[src/rtl/boreal_vec_pkg.sv]
// Shared definitions for the boreal vector lane and its upstream sequencer:
// lane operation codes and the sequencer state encoding.
package boreal_vec_pkg;

   // Operation codes understood by boreal_vec_lane
   typedef enum logic [2:0] {
      OP_NOP      = 3'd0,
      OP_MAC      = 3'd1,
      OP_SCALE    = 3'd2,
      OP_CLAMP    = 3'd3,
      OP_ZERO_ACC = 3'd5
   } lane_op_e;

   // Dot-product sequencer states
   typedef enum logic [2:0] {
      ST_IDLE  = 3'd0,
      ST_ZERO  = 3'd1,
      ST_MAC   = 3'd2,
      ST_SCALE = 3'd3,
      ST_CLAMP = 3'd4,
      ST_CAPT  = 3'd5,
      ST_OUT   = 3'd6
   } seq_state_e;

endpackage

[src/rtl/boreal_vec_dot_seq.sv]
// Dot-product sequencer for one boreal_vec_lane. Accepts a command, walks the
// lane through ZERO_ACC -> MAC xK -> SCALE -> CLAMP, captures the clamped
// accumulator and hands it out over a valid/ready result port.
module boreal_vec_dot_seq
   import boreal_vec_pkg::*;
#(
   parameter int LEN_W   = 16,
   parameter int STALL_W = 16
) (
   input  logic               clk,
   input  logic               rst,
   input  logic               cmd_valid,
   output logic               cmd_ready,
   input  logic [LEN_W-1:0]   cmd_len,
   input  logic [15:0]        cmd_scale,
   input  logic [15:0]        cmd_zero_pt,
   input  logic [31:0]        cmd_clamp_min,
   input  logic [31:0]        cmd_clamp_max,
   input  logic               op_valid,
   output logic               op_ready,
   input  logic [7:0]         op_a,
   input  logic [7:0]         op_b,
   output logic               lane_en,
   output logic [2:0]         lane_op,
   output logic [7:0]         lane_a,
   output logic [7:0]         lane_b,
   output logic [15:0]        lane_scale,
   output logic [15:0]        lane_zero_pt,
   output logic [31:0]        lane_clamp_min,
   output logic [31:0]        lane_clamp_max,
   input  logic [31:0]        lane_acc,
   output logic               res_valid,
   input  logic               res_ready,
   output logic [31:0]        res_data,
   output logic               busy,
   output logic [STALL_W-1:0] stall_cnt
);

   seq_state_e         state_q, state_d;
   logic [LEN_W-1:0]   len_q, len_d;
   logic [LEN_W-1:0]   cnt_q, cnt_d;
   logic [15:0]        scale_q, scale_d;
   logic [15:0]        zp_q, zp_d;
   logic [31:0]        cmin_q, cmin_d;
   logic [31:0]        cmax_q, cmax_d;
   logic [31:0]        res_q, res_d;
   logic [STALL_W-1:0] stall_q, stall_d;

   // Next-state and datapath update for the sequencer
   always_comb begin
      state_d = state_q;
      len_d   = len_q;
      cnt_d   = cnt_q;
      scale_d = scale_q;
      zp_d    = zp_q;
      cmin_d  = cmin_q;
      cmax_d  = cmax_q;
      res_d   = res_q;
      stall_d = stall_q;
      case (state_q)
         ST_IDLE: begin
            if (cmd_valid) begin
               state_d = ST_ZERO;
               len_d   = cmd_len;
               scale_d = cmd_scale;
               zp_d    = cmd_zero_pt;
               cmin_d  = cmd_clamp_min;
               cmax_d  = cmd_clamp_max;
               cnt_d   = {LEN_W{1'b0}};
            end else begin
               state_d = ST_IDLE;
            end
         end
         ST_ZERO: begin
            // An empty dot product skips straight to requantisation of zero
            if (len_q == {LEN_W{1'b0}}) begin
               state_d = ST_SCALE;
            end else begin
               state_d = ST_MAC;
            end
         end
         ST_MAC: begin
            if (op_valid) begin
               if (cnt_q == (len_q - LEN_W'(1))) begin
                  state_d = ST_SCALE;
               end else begin
                  cnt_d = cnt_q + LEN_W'(1);
               end
            end else if (stall_q != {STALL_W{1'b1}}) begin
               stall_d = stall_q + STALL_W'(1);
            end else begin
               stall_d = stall_q;
            end
         end
         ST_SCALE: state_d = ST_CLAMP;
         ST_CLAMP: state_d = ST_CAPT;
         ST_CAPT: begin
            // Lane register already holds the clamp result at this point
            res_d   = lane_acc;
            state_d = ST_OUT;
         end
         ST_OUT: begin
            if (res_ready) begin
               state_d = ST_IDLE;
            end else begin
               state_d = ST_OUT;
            end
         end
         default: state_d = ST_IDLE;
      endcase
   end

   // State and latched-field registers with synchronous reset
   always_ff @(posedge clk) begin
      if (rst) begin
         state_q <= ST_IDLE;
         len_q   <= {LEN_W{1'b0}};
         cnt_q   <= {LEN_W{1'b0}};
         scale_q <= 16'd0;
         zp_q    <= 16'd0;
         cmin_q  <= 32'd0;
         cmax_q  <= 32'd0;
         res_q   <= 32'd0;
         stall_q <= {STALL_W{1'b0}};
      end else begin
         state_q <= state_d;
         len_q   <= len_d;
         cnt_q   <= cnt_d;
         scale_q <= scale_d;
         zp_q    <= zp_d;
         cmin_q  <= cmin_d;
         cmax_q  <= cmax_d;
         res_q   <= res_d;
         stall_q <= stall_d;
      end
   end

   // Lane control and handshake outputs decoded from the current state
   always_comb begin
      lane_en   = 1'b0;
      lane_op   = OP_NOP;
      op_ready  = 1'b0;
      cmd_ready = 1'b0;
      case (state_q)
         ST_IDLE: cmd_ready = 1'b1;
         ST_ZERO: begin
            lane_en = 1'b1;
            lane_op = OP_ZERO_ACC;
         end
         ST_MAC: begin
            op_ready = 1'b1;
            lane_en  = op_valid;
            lane_op  = OP_MAC;
         end
         ST_SCALE: begin
            lane_en = 1'b1;
            lane_op = OP_SCALE;
         end
         ST_CLAMP: begin
            lane_en = 1'b1;
            lane_op = OP_CLAMP;
         end
         ST_CAPT: lane_en = 1'b0;
         ST_OUT:  lane_en = 1'b0;
         default: lane_en = 1'b0;
      endcase
   end

   assign lane_a         = op_a;
   assign lane_b         = op_b;
   assign lane_scale     = scale_q;
   assign lane_zero_pt   = zp_q;
   assign lane_clamp_min = cmin_q;
   assign lane_clamp_max = cmax_q;
   assign res_valid      = (state_q == ST_OUT);
   assign res_data       = res_q;
   assign busy           = (state_q != ST_IDLE);
   assign stall_cnt      = stall_q;

endmodule
[config.mk]
export PLATFORM = asap7
export DESIGN_NAME = boreal_vec_dot_seq
export DESIGN_NICKNAME = d
export VERILOG_FILES = /design/src/rtl/boreal_vec_pkg.sv /design/src/rtl/boreal_vec_dot_seq.sv
export SDC_FILE = /design/constraint.sdc
export NUM_CORES = 1
export LEC_CHECK = 0
export BUFFER_PORTS_ARGS = -buffer_cell BUFx4_ASAP7_75t_R
export CORE_ASPECT_RATIO = 1.75
export CORE_UTILIZATION = 40
export CORNER = TC
export CTS_CLUSTER_SIZE = 20
export DETAILED_ROUTE_END_ITERATION = 8
export GPL_TIMING_DRIVEN = 0
export PLACE_DENSITY = 0.67
export SLEW_MARGIN = 20
export SYNTH_ARGS = -nofsm -noshare
export SYNTH_HDL_FRONTEND = slang
export SYNTH_SLANG_ARGS = --single-unit
export TNS_END_PERCENT = 30
[constraint.sdc]
# times in ps, capacitances in fF
create_clock -name clk -period 485 [get_ports clk]
set_clock_uncertainty 15 [all_clocks]
set_input_delay 145.5 -clock clk [delete_from_list [all_inputs] [get_ports clk]]
set_output_delay 145.5 -clock clk [all_outputs]
set_load 10 [all_outputs]
[asap7_excerpts/config.mk]
# From asap7/config.mk (excerpt)
# A value set with ?= is a default, which the design's own settings replace.
export DONT_USE_CELLS          = *x1p*_ASAP7* *xp*_ASAP7*
export DONT_USE_CELLS          += SDF* ICG*
export PLACE_DENSITY ?= 0.60
export MIN_ROUTING_LAYER       ?= M2
export MIN_CLK_ROUTING_LAYER   ?= M4
export MAX_ROUTING_LAYER       ?= M7
[asap7_excerpts/tech.lef]
# From asap7/lef/asap7_tech_1x_201209.lef (excerpt)
LAYER M2
  TYPE ROUTING ;
  DIRECTION HORIZONTAL ;
  WIDTH 0.018 ;
  PITCH 0.045 0.036 ;
END M2
LAYER M3
  TYPE ROUTING ;
  DIRECTION VERTICAL ;
  PITCH 0.036 ;
  WIDTH 0.018 ;
END M3
LAYER M4
  TYPE ROUTING ;
  DIRECTION HORIZONTAL ;
  PITCH 0.048 ;
  WIDTH 0.024 ;
END M4
LAYER M5
  TYPE ROUTING ;
  DIRECTION VERTICAL ;
  PITCH 0.048 ;
  WIDTH 0.024 ;
END M5
LAYER M6
  TYPE ROUTING ;
  DIRECTION HORIZONTAL ;
  PITCH 0.064 ;
  WIDTH 0.032 ;
END M6
LAYER M7
  TYPE ROUTING ;
  DIRECTION VERTICAL ;
  PITCH 0.064 ;
  WIDTH 0.032 ;
  TYPE ROUTING ;
  DIRECTION VERTICAL ;
END M7
# From asap7/lef/asap7sc7p5t_28_R_1x_220121a.lef (excerpt)
SITE asap7sc7p5t
  CLASS CORE ;
  SIZE 0.054 BY 0.270 ;
END asap7sc7p5t
[asap7_excerpts/setRC.tcl]
# From asap7/setRC.tcl (excerpt)
# Resistance in kohm and capacitance in fF, per um of wire. Final timing uses extracted values instead.
set_layer_rc -layer M2 -resistance 4.62311E-02 -capacitance 1.84542E-01
set_layer_rc -layer M3 -resistance 3.63251E-02 -capacitance 1.53955E-01
set_layer_rc -layer M4 -resistance 2.03083E-02 -capacitance 1.89434E-01
set_layer_rc -layer M5 -resistance 1.93005E-02 -capacitance 1.71593E-01
set_layer_rc -layer M6 -resistance 1.18619E-02 -capacitance 1.76146E-01
set_layer_rc -layer M7 -resistance 1.25311E-02 -capacitance 1.47030E-01
set_wire_rc -signal -resistance 3.23151E-02 -capacitance 1.73323E-01
set_wire_rc -clock -resistance 5.13971E-02 -capacitance 1.44549E-01
[asap7_excerpts/cells.lib]
/* An excerpt, not the whole library; the values are those that the flow read. Cells: for some kinds
   of gate, the type with the most total area after synthesis of run 1. It also covers part of the
   worst setup path after synthesis of run 1. Some of that path's arcs have their delay table, in
   full. Of an arc's conditions, only those that set its delay on the path are kept. Further tables
   are examples, with their first few index points only. Units and nominal conditions, the same in
   each file, are given once. Everything else is left out. */
/* asap7/lib/NLDM/asap7sc7p5t_INVBUF_RVT_TT_nldm_220122.lib.gz */
library (asap7sc7p5t_INVBUF_RVT_TT_nldm_211120) {
  delay_model : table_lookup;
  capacitive_load_unit (1,ff);
  leakage_power_unit : "1pW";
  time_unit : "1ps";
  voltage_unit : "1V";
  input_threshold_pct_fall : 50;
  input_threshold_pct_rise : 50;
  nom_temperature : 25;
  nom_voltage : 0.7;
  output_threshold_pct_fall : 50;
  output_threshold_pct_rise : 50;
  slew_lower_threshold_pct_fall : 10;
  slew_lower_threshold_pct_rise : 10;
  slew_upper_threshold_pct_fall : 90;
  slew_upper_threshold_pct_rise : 90;
  operating_conditions (PVT_0P7V_25C) {
    process : 1;
    temperature : 25;
    voltage : 0.7;
  }
  cell (INVx1_ASAP7_75t_R) {
    area : 0.04374;
    leakage_power () {
      value : 51.1588;
    }
    pin (Y) {
      direction : output;
      function : "!A";
      max_capacitance : 46.08;
    }
    pin (A) {
      direction : input;
      capacitance : 0.619928;
      rise_capacitance : 0.619928;
      fall_capacitance : 0.619647;
    }
  }
}
/* asap7/lib/NLDM/asap7sc7p5t_OA_RVT_TT_nldm_211120.lib.gz */
library (asap7sc7p5t_OA_RVT_TT_nldm_211120) {
  lu_table_template (delay_template_7x7_x1) {
    variable_1 : input_net_transition;
    variable_2 : total_output_net_capacitance;
  }
  cell (OA211x2_ASAP7_75t_R) {
    area : 0.11664;
    leakage_power () {
      value : 158.446;
    }
    pin (Y) {
      direction : output;
      function : "(A1 * B * C) + (A2 * B * C)";
      max_capacitance : 92.16;
      timing () {
        related_pin : "C";
        timing_sense : positive_unate;
        timing_type : combinational;
        when : "(A1 * A2 * B)";
        cell_fall (delay_template_7x7_x1) {
          index_1 ("5, 10, 20, 40, 80, 160, 320");
          index_2 ("1.44, 2.88, 5.76, 11.52, 23.04, 46.08, 92.16");
          values ( \
            "37.0058, 41.0607, 47.5157, 58.1901, 77.7215, 115.512, 190.652", \
            "38.6479, 42.7264, 49.1665, 59.8445, 79.4002, 117.215, 192.336", \
            "42.104, 46.1781, 52.5883, 63.3702, 82.926, 120.724, 195.861", \
            "49.774, 53.8421, 60.2916, 71.0875, 90.6308, 128.458, 203.58", \
            "64.0913, 68.2256, 74.6866, 85.4773, 104.973, 142.811, 217.838", \
            "86.499, 91.0953, 98.195, 109.334, 129.061, 166.855, 241.953", \
            "118.42, 123.889, 131.769, 143.737, 163.894, 201.632, 276.585" \
          );
        }
      }
    }
    pin (A1) {
      direction : input;
      capacitance : 0.488092;
      rise_capacitance : 0.483123;
      fall_capacitance : 0.488092;
    }
    pin (A2) {
      direction : input;
      capacitance : 0.516908;
      rise_capacitance : 0.516651;
      fall_capacitance : 0.516908;
    }
    pin (B) {
      direction : input;
      capacitance : 0.393812;
      rise_capacitance : 0.393812;
      fall_capacitance : 0.387549;
    }
    pin (C) {
      direction : input;
      capacitance : 0.404454;
      rise_capacitance : 0.404454;
      fall_capacitance : 0.395856;
    }
  }
}
/* asap7/lib/NLDM/asap7sc7p5t_SEQ_RVT_TT_nldm_220123.lib */
library (asap7sc7p5t_SEQ_RVT_TT_nldm_220123) {
  lu_table_template (delay_template_7x7) {
    variable_1 : input_net_transition;
    variable_2 : total_output_net_capacitance;
  }
  power_lut_template (passive_power_template_7x1) {
    variable_1 : input_transition_time;
  }
  cell (DFFHQNx1_ASAP7_75t_R) {
    area : 0.2916;
    leakage_power () {
      value : 229.737;
    }
    pin (QN) {
      direction : output;
      function : "IQN";
      max_capacitance : 46.08;
      timing () {
        related_pin : "CLK";
        timing_sense : non_unate;
        timing_type : rising_edge;
        cell_rise (delay_template_7x7) {
          index_1 ("5, 10, 20, 40, 80, 160, 320");
          index_2 ("0.72, 1.44, 2.88, 5.76, 11.52, 23.04, 46.08");
          values ( \
            "46.8856, 51.7585, 59.6949, 73.0025, 96.6372, 142.289, 233.065", \
            "48.6113, 53.4897, 61.4278, 74.7336, 98.3684, 144.016, 234.801", \
            "51.8696, 56.7494, 64.6866, 77.9935, 101.628, 147.28, 238.056", \
            "57.2704, 62.1524, 70.0953, 83.3979, 107.046, 152.682, 243.462", \
            "64.7174, 69.5804, 77.5282, 90.8352, 114.478, 160.117, 250.894", \
            "74.8327, 79.7006, 87.6505, 100.964, 124.6, 170.263, 261.046", \
            "88.0252, 92.9301, 100.866, 114.184, 137.832, 183.475, 274.383" \
          );
        }
      }
    }
    pin (CLK) {
      direction : input;
      capacitance : 0.474736;
      rise_capacitance : 0.474467;
      fall_capacitance : 0.474736;
      internal_power () {
        when : "(!D * !QN)";
        fall_power (passive_power_template_7x1) {
          index_1 ("5, 10");
          values ( \
            "0.573837, 0.570405" \
          );
        }
      }
    }
    pin (D) {
      direction : input;
      capacitance : 0.558822;
      rise_capacitance : 0.558822;
      fall_capacitance : 0.555706;
    }
    ff (IQN,IQNN) {
      clocked_on : "CLK";
      next_state : "!D";
    }
  }
}
/* asap7/lib/NLDM/asap7sc7p5t_SIMPLE_RVT_TT_nldm_211120.lib.gz */
library (asap7sc7p5t_SIMPLE_RVT_TT_nldm_211120) {
  cell (NAND2x1_ASAP7_75t_R) {
    area : 0.08748;
    leakage_power () {
      value : 91.2355;
    }
    pin (Y) {
      direction : output;
      function : "(!A) + (!B)";
      max_capacitance : 46.08;
    }
    pin (A) {
      direction : input;
      capacitance : 0.990183;
      rise_capacitance : 0.990183;
      fall_capacitance : 0.953971;
    }
    pin (B) {
      direction : input;
      capacitance : 0.990331;
      rise_capacitance : 0.988843;
      fall_capacitance : 0.990331;
    }
  }
  cell (OR2x2_ASAP7_75t_R) {
    area : 0.08748;
    leakage_power () {
      value : 150.186;
    }
    pin (Y) {
      direction : output;
      function : "(A) + (B)";
      max_capacitance : 92.16;
    }
    pin (A) {
      direction : input;
      capacitance : 0.506717;
      rise_capacitance : 0.495458;
      fall_capacitance : 0.506717;
    }
    pin (B) {
      direction : input;
      capacitance : 0.520764;
      rise_capacitance : 0.520764;
      fall_capacitance : 0.519559;
    }
  }
}
== After elaboration in Yosys (flattened, before gate mapping) ==
Cells that the tools add are included.

* $add $sub $neg: 3
* Eq/ne operators: 12
* Multiplexer cells: 14
* Bitwise gates (word level): 1
* Reduce and logical (&&, ||, !) cells: 9

{| class="wikitable"
|+ Operators with widths
! operator !! count
|-
| 16-bit 2-to-1 mux || 3
|-
| 16-bit by 1-bit adder with 16-bit output (second input constant) || 2
|-
| 16-bit case mux with 2 select lines || 1
|-
| 3-bit case mux with 7 select lines || 1
|-
| 16-bit == test || 1
|-
| 16-bit logical NOT || 1
|-
| 16-bit inequality test (second input constant) || 1
|-
| 16-bit by 1-bit subtractor with 16-bit output (second input constant) || 1
|-
| 3-bit case mux with 4 select lines || 1
|-
| 3-bit == test (second input constant) || 3
|-
| 3-bit 2-to-1 mux || 3
|-
| 2-bit inequality test (second input constant) || 4
|-
| 3-bit by 2-bit == test with 1-bit output (second input constant) || 2
|-
| 1-bit 2-to-1 mux || 4
|-
| 2-bit AND reduction || 2
|-
| 4-bit AND reduction || 1
|-
| 3-bit by 1-bit == test with 1-bit output (second input constant) || 1
|-
| 3-bit logical NOT || 1
|-
| 3-bit AND reduction || 1
|-
| 3-bit nonzero test || 1
|-
| 3-bit OR reduction || 1
|-
| 1-bit case mux with 2 select lines || 1
|-
| 2-bit nonzero test || 1
|-
| 1-bit NOT || 1
|}

* Register bits after elaboration: 179
* Input port bits: 165
* Output and inout port bits: 168
* Logic and storage cells: 48

== Logic depth before layout (Yosys ltp) ==
Gate-level depths: netlist of run 1.

* Word-level depth: 5
* Gate-level depth with buffers: 10

== Worst setup path after synthesis of run 1 ==
No wires, ideal clock.

* Path type: flip-flop to flip-flop
* Start: register state_q[1]
* End: register cnt_q[15]
* Arrival: 425.4 ps
* Required time: 464.3 ps
* Setup slack: 38.9 ps
* Stages on the path, launching flop included: 9
* Period minus slack after synthesis: 446.1 ps
* Cell sequence: DFFHQNx1 -> INVx1 -> OR3x1 -> INVx1 -> NAND2x1 -> BUFx2 -> AND2x2 -> OA211x2 -> AO21x2

* Cells in the longest elaborated chain, start to end: 3
* Elaborated cells on any way between the ends: 8
* Those cells by class: 4 x eq/ne; 1 x mux; 3 x reduce/logical

{| class="wikitable"
|+ Ends and longest elaborated chain
! what !! RTL line !! RTL
|-
| start, declared || boreal_vec_dot_seq.sv:39 || <nowiki>seq_state_e state_q, state_d;</nowiki>
|-
| start signal, assigned || boreal_vec_dot_seq.sv:126 || <nowiki>state_q <= state_d;</nowiki>
|-
| 3-bit by 2-bit == test with 1-bit output / 3-bit logical NOT (equally long branches) || boreal_vec_dot_seq.sv:60 || <nowiki>case (state_q)</nowiki>
|-
| 2-bit inequality test (no line) / 2-bit nonzero test (equally long branches) || n/a ||
|-
| 4-bit AND reduction (no line) || n/a ||
|-
| end signal, assigned || boreal_vec_dot_seq.sv:118 || <nowiki>cnt_q <= {LEN_W{1'b0}};</nowiki>
|-
| end signal, assigned || boreal_vec_dot_seq.sv:128 || <nowiki>cnt_q <= cnt_d;</nowiki>
|-
| end, declared || boreal_vec_dot_seq.sv:41 || <nowiki>logic [LEN_W-1:0] cnt_q, cnt_d;</nowiki>
|}

Parallel ways exist; a longest one is shown, timed or not.
A chain may end at the register's enable or synchronous reset.

== Worst setup path in the final report of run 1 ==
* Start: register state_q[2]
* End: output op_ready

* Cells in the longest elaborated chain, start to end: 2

{| class="wikitable"
|+ Ends and longest elaborated chain
! what !! RTL line !! RTL
|-
| 3-bit by 2-bit == test with 1-bit output || boreal_vec_dot_seq.sv:144 || <nowiki>case (state_q)</nowiki>
|-
| 1-bit 2-to-1 mux || boreal_vec_dot_seq.sv:144 ||
|-
| end, declared || boreal_vec_dot_seq.sv:20 || <nowiki>output logic op_ready,</nowiki>
|}

No other way between the ends.

== The excerpt's cells in the synthesized netlist of run 1 ==
{| class="wikitable"
|+ Cells by type
! library cell !! count !! area of all instances (sq um)
|-
| DFFHQNx1 || 179 || 52.196
|-
| OA211x2 || 154 || 17.963
|-
| OR2x2 || 117 || 10.235
|-
| INVx1 || 168 || 7.348
|-
| NAND2x1 || 58 || 5.074
|-
| types not in the excerpt (30) || 250 || 25.048
|-
| all cells || 926 || 117.865
|}

== Cell delays on the worst setup path before layout of run 1 ==
No wires, ideal clock.

* Path type: flip-flop to flip-flop
* Launch clock arrival: 0.0 ps

{| class="wikitable"
|+ Arcs
! library cell !! arc !! edges !! input slew (ps) !! fanout !! load (fF) !! cell delay (ps) !! output arrival (ps)
|-
| DFFHQNx1 || CLK -> QN || rise -> rise || 0.0 || 7 || 4.32 || 64.6 || 64.6
|-
| INVx1 || A -> Y || rise -> fall || 49.0 || 8 || 4.24 || 31.8 || 96.5
|-
| OR3x1 || C -> Y || fall -> fall || 38.0 || 2 || 10.62 || 70.5 || 167.0
|-
| INVx1 || A -> Y || fall -> rise || 75.9 || 4 || 12.11 || 78.7 || 245.6
|-
| NAND2x1 || B -> Y || rise -> fall || 114.7 || 8 || 4.27 || 41.0 || 286.6
|-
| BUFx2 || A -> Y || fall -> fall || 51.1 || 10 || 5.26 || 40.4 || 327.0
|-
| AND2x2 || B -> Y || fall -> fall || 23.1 || 9 || 5.19 || 32.7 || 359.8
|-
| OA211x2 || C -> Y || fall -> fall || 22.2 || 1 || 0.57 || 40.5 || 400.3
|-
| AO21x2 || B -> Y || fall -> fall || 12.6 || 1 || 0.56 || 25.2 || 425.4
|}

* Arrival: 425.4 ps
* Required time: 464.3 ps
* Setup slack: 38.9 ps

==> results_dict.tcl, run 1 <==
set metrics [dict create \
    maxCapViolCount 0 \
    r2r_end "cnt_q[8]" \
    async_reset_ff_share_pct 0 \
    p_leak_nw 168 \
    hold_path_class "reg -> reg" \
    arrival_ps 304 \
    viasPerCell 6.36 \
    synth_ff_type "DFFHQNx1" \
    p_clk_share_pct 34.8 \
    drt_iter0_markers 207 \
    whs_ps 51.1 \
    netlist_area_um2 118 \
    fin_crit_ps 465 \
    placed_area_um2 155 \
    htree_levels 4 \
    multi_input_area_um2 52.9 \
    synth_cell_types 35 \
    synth_seq_area_share_pct 44.3 \
    wl_m2_mm 1.01 \
    drc 0 \
    die_x_um 15.0 \
    final_cell_mix "BUFx4 (316), DFFHQNx1 (179), INVx1 (166)" \
    setup_violations 0 \
    end_kind "output pin" \
    wl_m4_um 389 \
    fmax_mhz 2150 \
    cts_tree "done" \
    p_comb_share_pct 31.3 \
    reg2reg_slack_ps 41 \
    vdd_ir_drop_max_mv 4.38 \
    drive_gt1_share_pct 59.2 \
    syn_inst 926 \
    dp_hpwl_mm 2.50 \
    cp-startpoint "state_q[2]" \
    post-place-cells 1408 \
    grt_usage_pct 10.2 \
    min_delay_path_depth 1 \
    io_buffer_count 316 \
    mostFrequentLayoutCell "BUFx4" \
    wl_per_cell_um 2.15 \
    internal-power_mw 1.06 \
    yosysTopAreaCellShare_pct 44.3 \
    tns_ps 0 \
    fin_area_um2 164 \
    hold_viol 0 \
    die-area_um2 370 \
    nets 1429 \
    area.growth.synth_to_final_pct 39.0 \
    clock_path_buffers 2 \
    critPathKind "reg -> out" \
    tightestPinTransition_ps 66.5 \
    diodes 0 \
    grt_pass1_wl_mm 4.76 \
    wl_m3_mm 1.47 \
    synth_area_per_cell_um2 0.127 \
    ys_seq_elements 179 \
    rsz0062_at_grt "false" \
    cts_root_buf "BUFx8" \
    start_kind "flip-flop" \
    finalNonFillerCells 1443 \
    p_switching_mw 0.485 \
    status "completed" \
    p_per_area_mw_per_mm2 9420 \
    drv_slew 0 \
    slew_headroom_pct 79.2 \
    ys_top_cells_by_area "DFFHQNx1 (44%), OA211x2 (15%), OR2x2 (8.7%), INVx1 (6.2%), NAND2x1 (4.3%)" \
    clock_latency_ps 80 \
    r2r_cells 9 \
    period_share_pct 95.8 \
    hold_path_end "cnt_q[12]" \
    ant_nets 0 \
    grt_pass1_vias 8885 \
    cts.sinks 179 \
    cp_max_fo 10 \
    r2r_start "len_q[2]" \
    yosysWarnings 1 \
    start_util_pct 40.8 \
    cts_made_buffers 17 \
    io-pin-count 333 \
    gp_congestion 0.571 \
    num_rows 83 \
    clkTransAtPathRegs_ps 14 \
    core_um2 289 \
    synth_area_leader_cell "DFFHQNx1" \
    power_mw 1.54 \
    dr.pass1.iters 3 \
    min-delay-start "cnt_q[12]" \
    switching_share_pct 31.4 \
    worstPathRequired_ps 325 \
    grt_overflow 0 \
    vias 9173 \
    routed_wirelength_mm 3.10 \
    seqCellArea_um2 52.2 \
    pwr-share-seq_pct 33.9 \
    die_h_um 24.7 \
    synth.net_count 1091 \
    fillers 1503 \
    grt_max_degree 17 \
]
-- worst max-delay path by stage --
| stage | end | slack (ps) |
|---|---|---|
| finish | op_ready | 20 |
| floorplan | cnt_q[15] | 39 |
| CTS | op_ready | 6 |
| global placement | op_ready | 39 |
| detailed placement | op_ready | 41 |
| global route | op_ready | 8 |
-- synthesized netlist by cell type, types with 6 or more instances --
cell / number
AND3x1: 27
DFFHQNx1: 179
NOR2x1: 11
XNOR2x2: 18
AO21x1: 14
AND4x1: 7
OA211x2: 154
OR5x1: 6
AO33x2: 6
OR3x1: 24
INVx1: 168
OAI21x1: 14
BUFx2: 69
XOR2x2: 7
AND2x2: 16
OR2x2: 117
NAND2x1: 58
-- layer usage --
| layer | global-route usage [%] | part of all wire [%] | vias to the layer above |
|---|---|---|---|
| M7 | 0 | 0 | - |
| M6 | 0 | 0 | 0 |
| M5 | 5.00 | 7.3 | 0 |
| M4 | 6.53 | 13 | 191 |
| M3 | 20.4 | 48 | 566 |
| M2 | 18.3 | 33 | 4699 |
| M1 | - | - | 3717 |
-- kinds of logic (layout without fill, tap and decap cells) --
logic type | after synthesis | after routing | share of synthesized area [%]
XOR/XNOR | 25 | 25 | 3.40
AO/OA/AOI/OAI | 202 | 202 | 19.9
flip-flops | 179 | 179 | 44.3
buffers and inverters | 240 | 591 | 10.8
adder cells (fa/ha/maj) | 1 | 1 | 0.111
AND/OR/NAND/NOR | 279 | 279 | 21.5
-- state kept, by name, summed over array words and instances (netlist names) --
signal	cells
cnt_q	16
lane_clamp_max	32
lane_clamp_min	32
lane_scale	16
lane_zero_pt	16
len_q	16
res_data	32
stall_cnt	16
state_q	3
-- power groups by stage --
stage / registers, mW / logic (mW) / clock network [mW]
finish: 0.524 / 0.483 / 0.538
global route: 0.525 / 0.500 / 0.557
floorplan: 0.534 / 0.351 / 0
detailed placement: 0.536 / 0.482 / 0
CTS: 0.524 / 0.484 / 0.543
global placement: 0.536 / 0.482 / 0
-- final cells by class --
type	instances	share of cell area, %
flip-flops and latches	179	31.9
multi-input cells	507	32.3
inverters	168	4.52
clock buffers	28	4.82
well taps	166	2.95
repair buffers	320	19.9
plain buffers	71	3.26
clock inverters	4	0.392
-- repair_timing --
| item | 4_1_cts | 5_1_grt |
|---|---|---|
| setup buffers | 0 | 4 |
| pin swaps | 0 | 1 |
| resized for setup | 4 | 1 |
| hold buffers | 0 | 0 |
| setup endpoints to repair | 1 | 1 |
| gates cloned | 0 | 0 |
-- worst max-delay path, cell delays in order (launching register included) --
cell and delay (ps):
DFFHQNx1 49, BUFx2 32, INVx1 25, OR3x2 54, INVx4 21, BUFx4 39
-- through the flow --
step | utilization [%] | setup slack [ps]
final | 56.7 | 20.2
after global routing | 56.7 | 8.18
after CTS | 56.5 | 6.39
after detailed placement | 53.6 | 41.4
after global placement | 53.6 | 39.4
after floorplan | - | 38.9
(Power assumes the default switching activity.)
==> inputs of run 2 (changes only) <==
--- a/config.mk
+++ b/config.mk
@@ -6,13 +6,16 @@
 export NUM_CORES = 1
 export LEC_CHECK = 0
 export BUFFER_PORTS_ARGS = -buffer_cell BUFx4_ASAP7_75t_R
+export CELL_PAD_IN_SITES_DETAIL_PLACEMENT = 0
+export CELL_PAD_IN_SITES_GLOBAL_PLACEMENT = 1
 export CORE_ASPECT_RATIO = 1.75
-export CORE_UTILIZATION = 40
+export CORE_UTILIZATION = 39
 export CORNER = TC
 export CTS_CLUSTER_SIZE = 20
 export DETAILED_ROUTE_END_ITERATION = 8
 export GPL_TIMING_DRIVEN = 0
-export PLACE_DENSITY = 0.67
+export PLACE_DENSITY_LB_ADDON = 0.1
+export SKIP_LAST_GASP = 1
 export SLEW_MARGIN = 20
 export SYNTH_ARGS = -nofsm -noshare
 export SYNTH_HDL_FRONTEND = slang
==> run 2 against run 1 <==
Effect of this change:
- sequential power is essentially flat
- die area increased by 2.3%
- global-route usage is 0.33 points lower
- wire length shrank 1.0%
- fmax is 1.7% lower
- flip-flop and latch count unchanged
- core utilization is 2.2 points lower
- setup slack got worse by 8.1 ps
- clock power shrank 20%
- count of clock-buffer cells in the layout decreased by 7
- critical path type unchanged
- critical endpoint unchanged
- largest power group is now sequential cells
==> results_dict.tcl, run 2 (same netlist as run 1, synthesis figures left out) <==
set metrics [dict create \
    final_util_pct 54.4 \
    cts.sinks 179 \
    period_share_pct 97.5 \
    critical_path_buf_inv_count 4 \
    p_leak_nw 164 \
    nets 1425 \
    grt_pass1_vias 8791 \
    grt_pass1_wl_mm 4.65 \
    tns_ps 0 \
    vias 9082 \
    cts_tree "done" \
    hold_viol 0 \
    worstPathRequired_ps 325 \
    mostFrequentLayoutCell "BUFx4" \
    hold_path_class "reg -> reg" \
    slew_headroom_pct 78.5 \
    cp_max_fo 15 \
    grt_usage_pct 9.86 \
    die-area_um2 378 \
    die_h_um 25.0 \
    drc 0 \
    clock_path_buffers 2 \
    status "completed" \
    tightestPinTransition_ps 68.7 \
    io-pin-count 333 \
    diodes 0 \
    wl_per_cell_um 2.14 \
    viasPerCell 6.33 \
    cts_root_buf "BUFx8" \
    critPathKind "reg -> out" \
    post-cts-setup-buffers 0 \
    cts_made_buffers 17 \
    start_kind "flip-flop" \
    dr.pass1.iters 4 \
    grt_overflow 0 \
    cp_slowest_stage_delay_ps 51 \
    drive_gt1_share_pct 58.9 \
    clock_latency_ps 80 \
    fin_crit_ps 473 \
    rsz0062_at_grt "false" \
    dp_hpwl_mm 2.44 \
    post-place-cells 1410 \
    clkTransAtPathRegs_ps 12 \
    routed_wirelength_mm 3.07 \
    final_cell_mix "BUFx4 (316), DFFHQNx1 (179), INVx1 (166)" \
    ant_nets 0 \
    drv_slew 0 \
    io_buffer_count 316 \
    grt_max_degree 17 \
    fin_ws_ps 12.1 \
    fmax_mhz 2110 \
    start_util_pct 39.8 \
    power_mw 1.44 \
    core_um2 296 \
    vdd_ir_drop_max_mv 2.87 \
    finalNonFillerCells 1435 \
    drt_iter0_markers 235 \
    maxCapViolCount 0 \
    arrival_ps 312 \
    area.growth.synth_to_final_pct 36.8 \
    placed_area_um2 155 \
    slowest_stage "OR3x2" \
    p_per_area_mw_per_mm2 8910 \
    end_kind "output pin" \
    num_rows 84 \
    pre_cts_slack_ps 43.5 \
    setup_violations 0 \
    fin_area_um2 161 \
    gp_congestion 0.558 \
    htree_levels 4 \
    path_delay_family "buffers and inverters" \
    die_x_um 15.1 \
    worstPathCellList "BUFx2 > INVx1 > OR3x2 > INVx3 > BUFx4" \
    fillers 1638 \
    whs_ps 49.0 \
]
==> run 2: final cells by class <==
| type | count | area (µm²) | share of cell area (%) |
|---|---|---|---|
| Timing Repair Buffer | 316 | 32.3 | 20.0 |
| Clock inverter | 5 | 0.365 | 0.226 |
| Sequential cell | 179 | 52.2 | 32.4 |
| Clock buffer | 21 | 5.90 | 3.66 |
| Tap cell | 168 | 4.90 | 3.04 |
| Multi-Input combinational cell | 507 | 52.9 | 32.8 |
| Inverter | 168 | 7.39 | 4.58 |
| Buffer | 71 | 5.34 | 3.31 |
==> run 2: what timing repair did <==
action                     in CTS  in global routing
gates resized for setup         3                  1
hold buffers                    0                  0
setup endpoints to repair       1                  1
==> run 2: where the power goes <==
| part | switching, mW | internal [mW] | total (mW) |
|---|---|---|---|
| combinational | 0.276 | 0.204 | 0.480 |
| sequential | 0.0195 | 0.504 | 0.524 |
| clock | 0.173 | 0.259 | 0.432 |
==> run 2: per-layer routing <==
metal / wire [µm] / track usage [%] / vias to the layer above
M5: 224 / 4.90 / 4
M6: 0 / 0 / 4
M2: 1100 / 19.5 / 4634
M1: - / - / 3703
M4: 328 / 4.92 / 182
M7: 0 / 0 / -
M3: 1420 / 19.2 / 555
==> run 2: final timing paths <==
path	start	end	slack [ps]	cells after the start
max	state_q[2]	op_ready	12	5
min	cnt_q[12]	cnt_q[12]	49	1
max reg2reg	len_q[2]	cnt_q[8]	37	9
min reg2reg	cnt_q[12]	cnt_q[12]	49	1
==> run 2: worst reg2reg max path: cells and delay by family (launching register included) <==
family,cells,stage delay [ps]
AND/OR/NAND/NOR,4,178
AO/OA/AOI/OAI,3,89
flip-flops,1,78
buffers and inverters,1,43
XOR/XNOR,1,36
==> inputs of run 3 (changes only) <==
--- a/config.mk
+++ b/config.mk
@@ -15,6 +15,7 @@
 export DETAILED_ROUTE_END_ITERATION = 8
 export GPL_TIMING_DRIVEN = 0
 export PLACE_DENSITY_LB_ADDON = 0.1
+export REMOVE_ABC_BUFFERS = 1
 export SKIP_LAST_GASP = 1
 export SLEW_MARGIN = 20
 export SYNTH_ARGS = -nofsm -noshare
==> run 3 against run 2 <==
Effect of this change:
- global-route usage decreased by 0.38 points
- core utilization down 0.79 points
- critical path depth up 3
- largest power group unchanged
==> results_dict.tcl, run 3 (same netlist as run 1, synthesis figures left out) <==
set metrics [dict create \
    status "completed" \
    rsz0062_at_grt "true" \
    fin_crit_ps 477 \
    clock_path_buffers 2 \
    slowest_stage "DFFHQNx1" \
    cts.sinks 179 \
    grt.m4_usage_pct 5.57 \
    nets 1358 \
    drive_gt1_share_pct 57.0 \
    maxCapViolCount 0 \
    io-pin-count 333 \
    placed_area_um2 152 \
    die_h_um 25.0 \
    start_kind "flip-flop" \
    cts_root_buf "BUFx8" \
    hold_path_class "reg -> reg" \
    start_util_pct 39.8 \
    htree_levels 4 \
    grt_usage_pct 9.48 \
    hold_viol 0 \
    cp_slowest_stage_delay_ps 81 \
    viasPerCell 6.40 \
    tns_ps 0 \
    p_leak_nw 164 \
    grt_max_degree 64 \
    hold_buffers 0 \
    worstPathCellList "AND5x2 > AND4x1 > XNOR2x2 > OR5x1 > OR3x1 > OAI22x1 > OR2x2 > AO33x2" \
    fmax_mhz 2100 \
    end_kind "flip-flop" \
    wl_per_cell_um 2.14 \
    slew_headroom_pct 50.9 \
    period_share_pct 98.4 \
    dr.pass1.iters 4 \
    cts_tree "done" \
    vias 8791 \
    drv_slew 0 \
    final_cell_mix "BUFx4 (300), DFFHQNx1 (178), INVx1 (165)" \
    grt_pass1_vias 8488 \
    critPathKind "reg -> reg" \
    vdd_ir_drop_max_mv 2.98 \
    routed_wirelength_mm 2.94 \
    cp_max_fo 17 \
    seqCellArea_um2 52.2 \
    fillers 1588 \
    io_buffer_count 300 \
    post-cts-setup-buffers 0 \
    fin_area_um2 159 \
    grt_overflow 0 \
    clock_latency_ps 80 \
    die_x_um 15.1 \
    mostFrequentLayoutCell "BUFx4" \
    drt_iter0_markers 200 \
    core_um2 296 \
    grtUsagem2_pct 18.2 \
    worstPathRequired_ps 535 \
    gp_congestion 0.562 \
    die-area_um2 378 \
    area.growth.synth_to_final_pct 34.8 \
    ant_nets 0 \
    cts_made_buffers 17 \
    multi_input_area_um2 52.9 \
    power_mw 1.45 \
    grt_pass1_wl_mm 4.50 \
    setup_violations 0 \
    tightestPinTransition_ps 157 \
    arrival_ps 527 \
    diodes 0 \
    dp_hpwl_mm 2.26 \
    num_rows 84 \
    drc 0 \
    use_m3_pct 17.7 \
    busiest_layer "M2" \
    clkTransAtPathRegs_ps 13 \
    p_per_area_mw_per_mm2 9140 \
]
-- run 3: cell count changes in the layout (fill, tap and decap cells not counted), sizes merged --
cell and change:
BUF -61
-- run 3: final cells by class --
class	count	area share [%]
Timing Repair Buffer	320	21.7
Clock buffer	27	4.05
Sequential cell	179	32.9
Clock inverter	5	0.303
Multi-Input combinational cell	507	33.3
Inverter	168	4.68
Tap cell	168	3.08
-- run 3: timing repair --
| item | CTS | global route |
|---|---|---|
| pin swaps | 0 | 0 |
| gates resized for setup | 4 | 1 |
| endpoints found under the setup margin | 1 | 3 |
-- run 3: through the flow --
step	cells	hold WS, ps	setup slack [ps]	utilization, %
after detailed placement	1342	52.7	7.82	51.3
final	1374	51.4	7.80	53.6
after floorplan	854	45.2	-236	-
after global placement	1322	52.4	-329	49.9
after CTS	1374	52.0	6.35	53.6
after global routing	1374	54.8	-3.89	53.6
-- run 3: path summary, 6_finish.rpt --
check,cells after the start,start,endpoint,slack (ps)
worst max-delay path,8,len_q[1],cnt_q[7],8
worst max register to register,8,len_q[1],cnt_q[7],8
worst min register to register,2,stall_cnt[7],stall_cnt[8],51
worst min-delay path,2,stall_cnt[7],stall_cnt[8],51
-- run 3: power by group --
part | switching (mW) | internal [mW]
Sequential | 0.0207 | 0.504
Combinational | 0.265 | 0.205
Clock | 0.182 | 0.277
Total | 0.467 | 0.985
-- run 3: critical path, delay by kind of cell (launching register included) --
kind | cells | cell delay, ps
compound gates | 2 | 103
xor+xnor | 1 | 35
flops | 1 | 81
simple gates | 5 | 220
-- run 3: metal layers --
metal | routed length (µm) | vias to the layer above
M1 | - | 3575
M2 | 1030 | 4495
M3 | 1310 | 521
M4 | 344 | 180
M5 | 242 | 16
M6 | 9 | 4
M7 | 0 | -
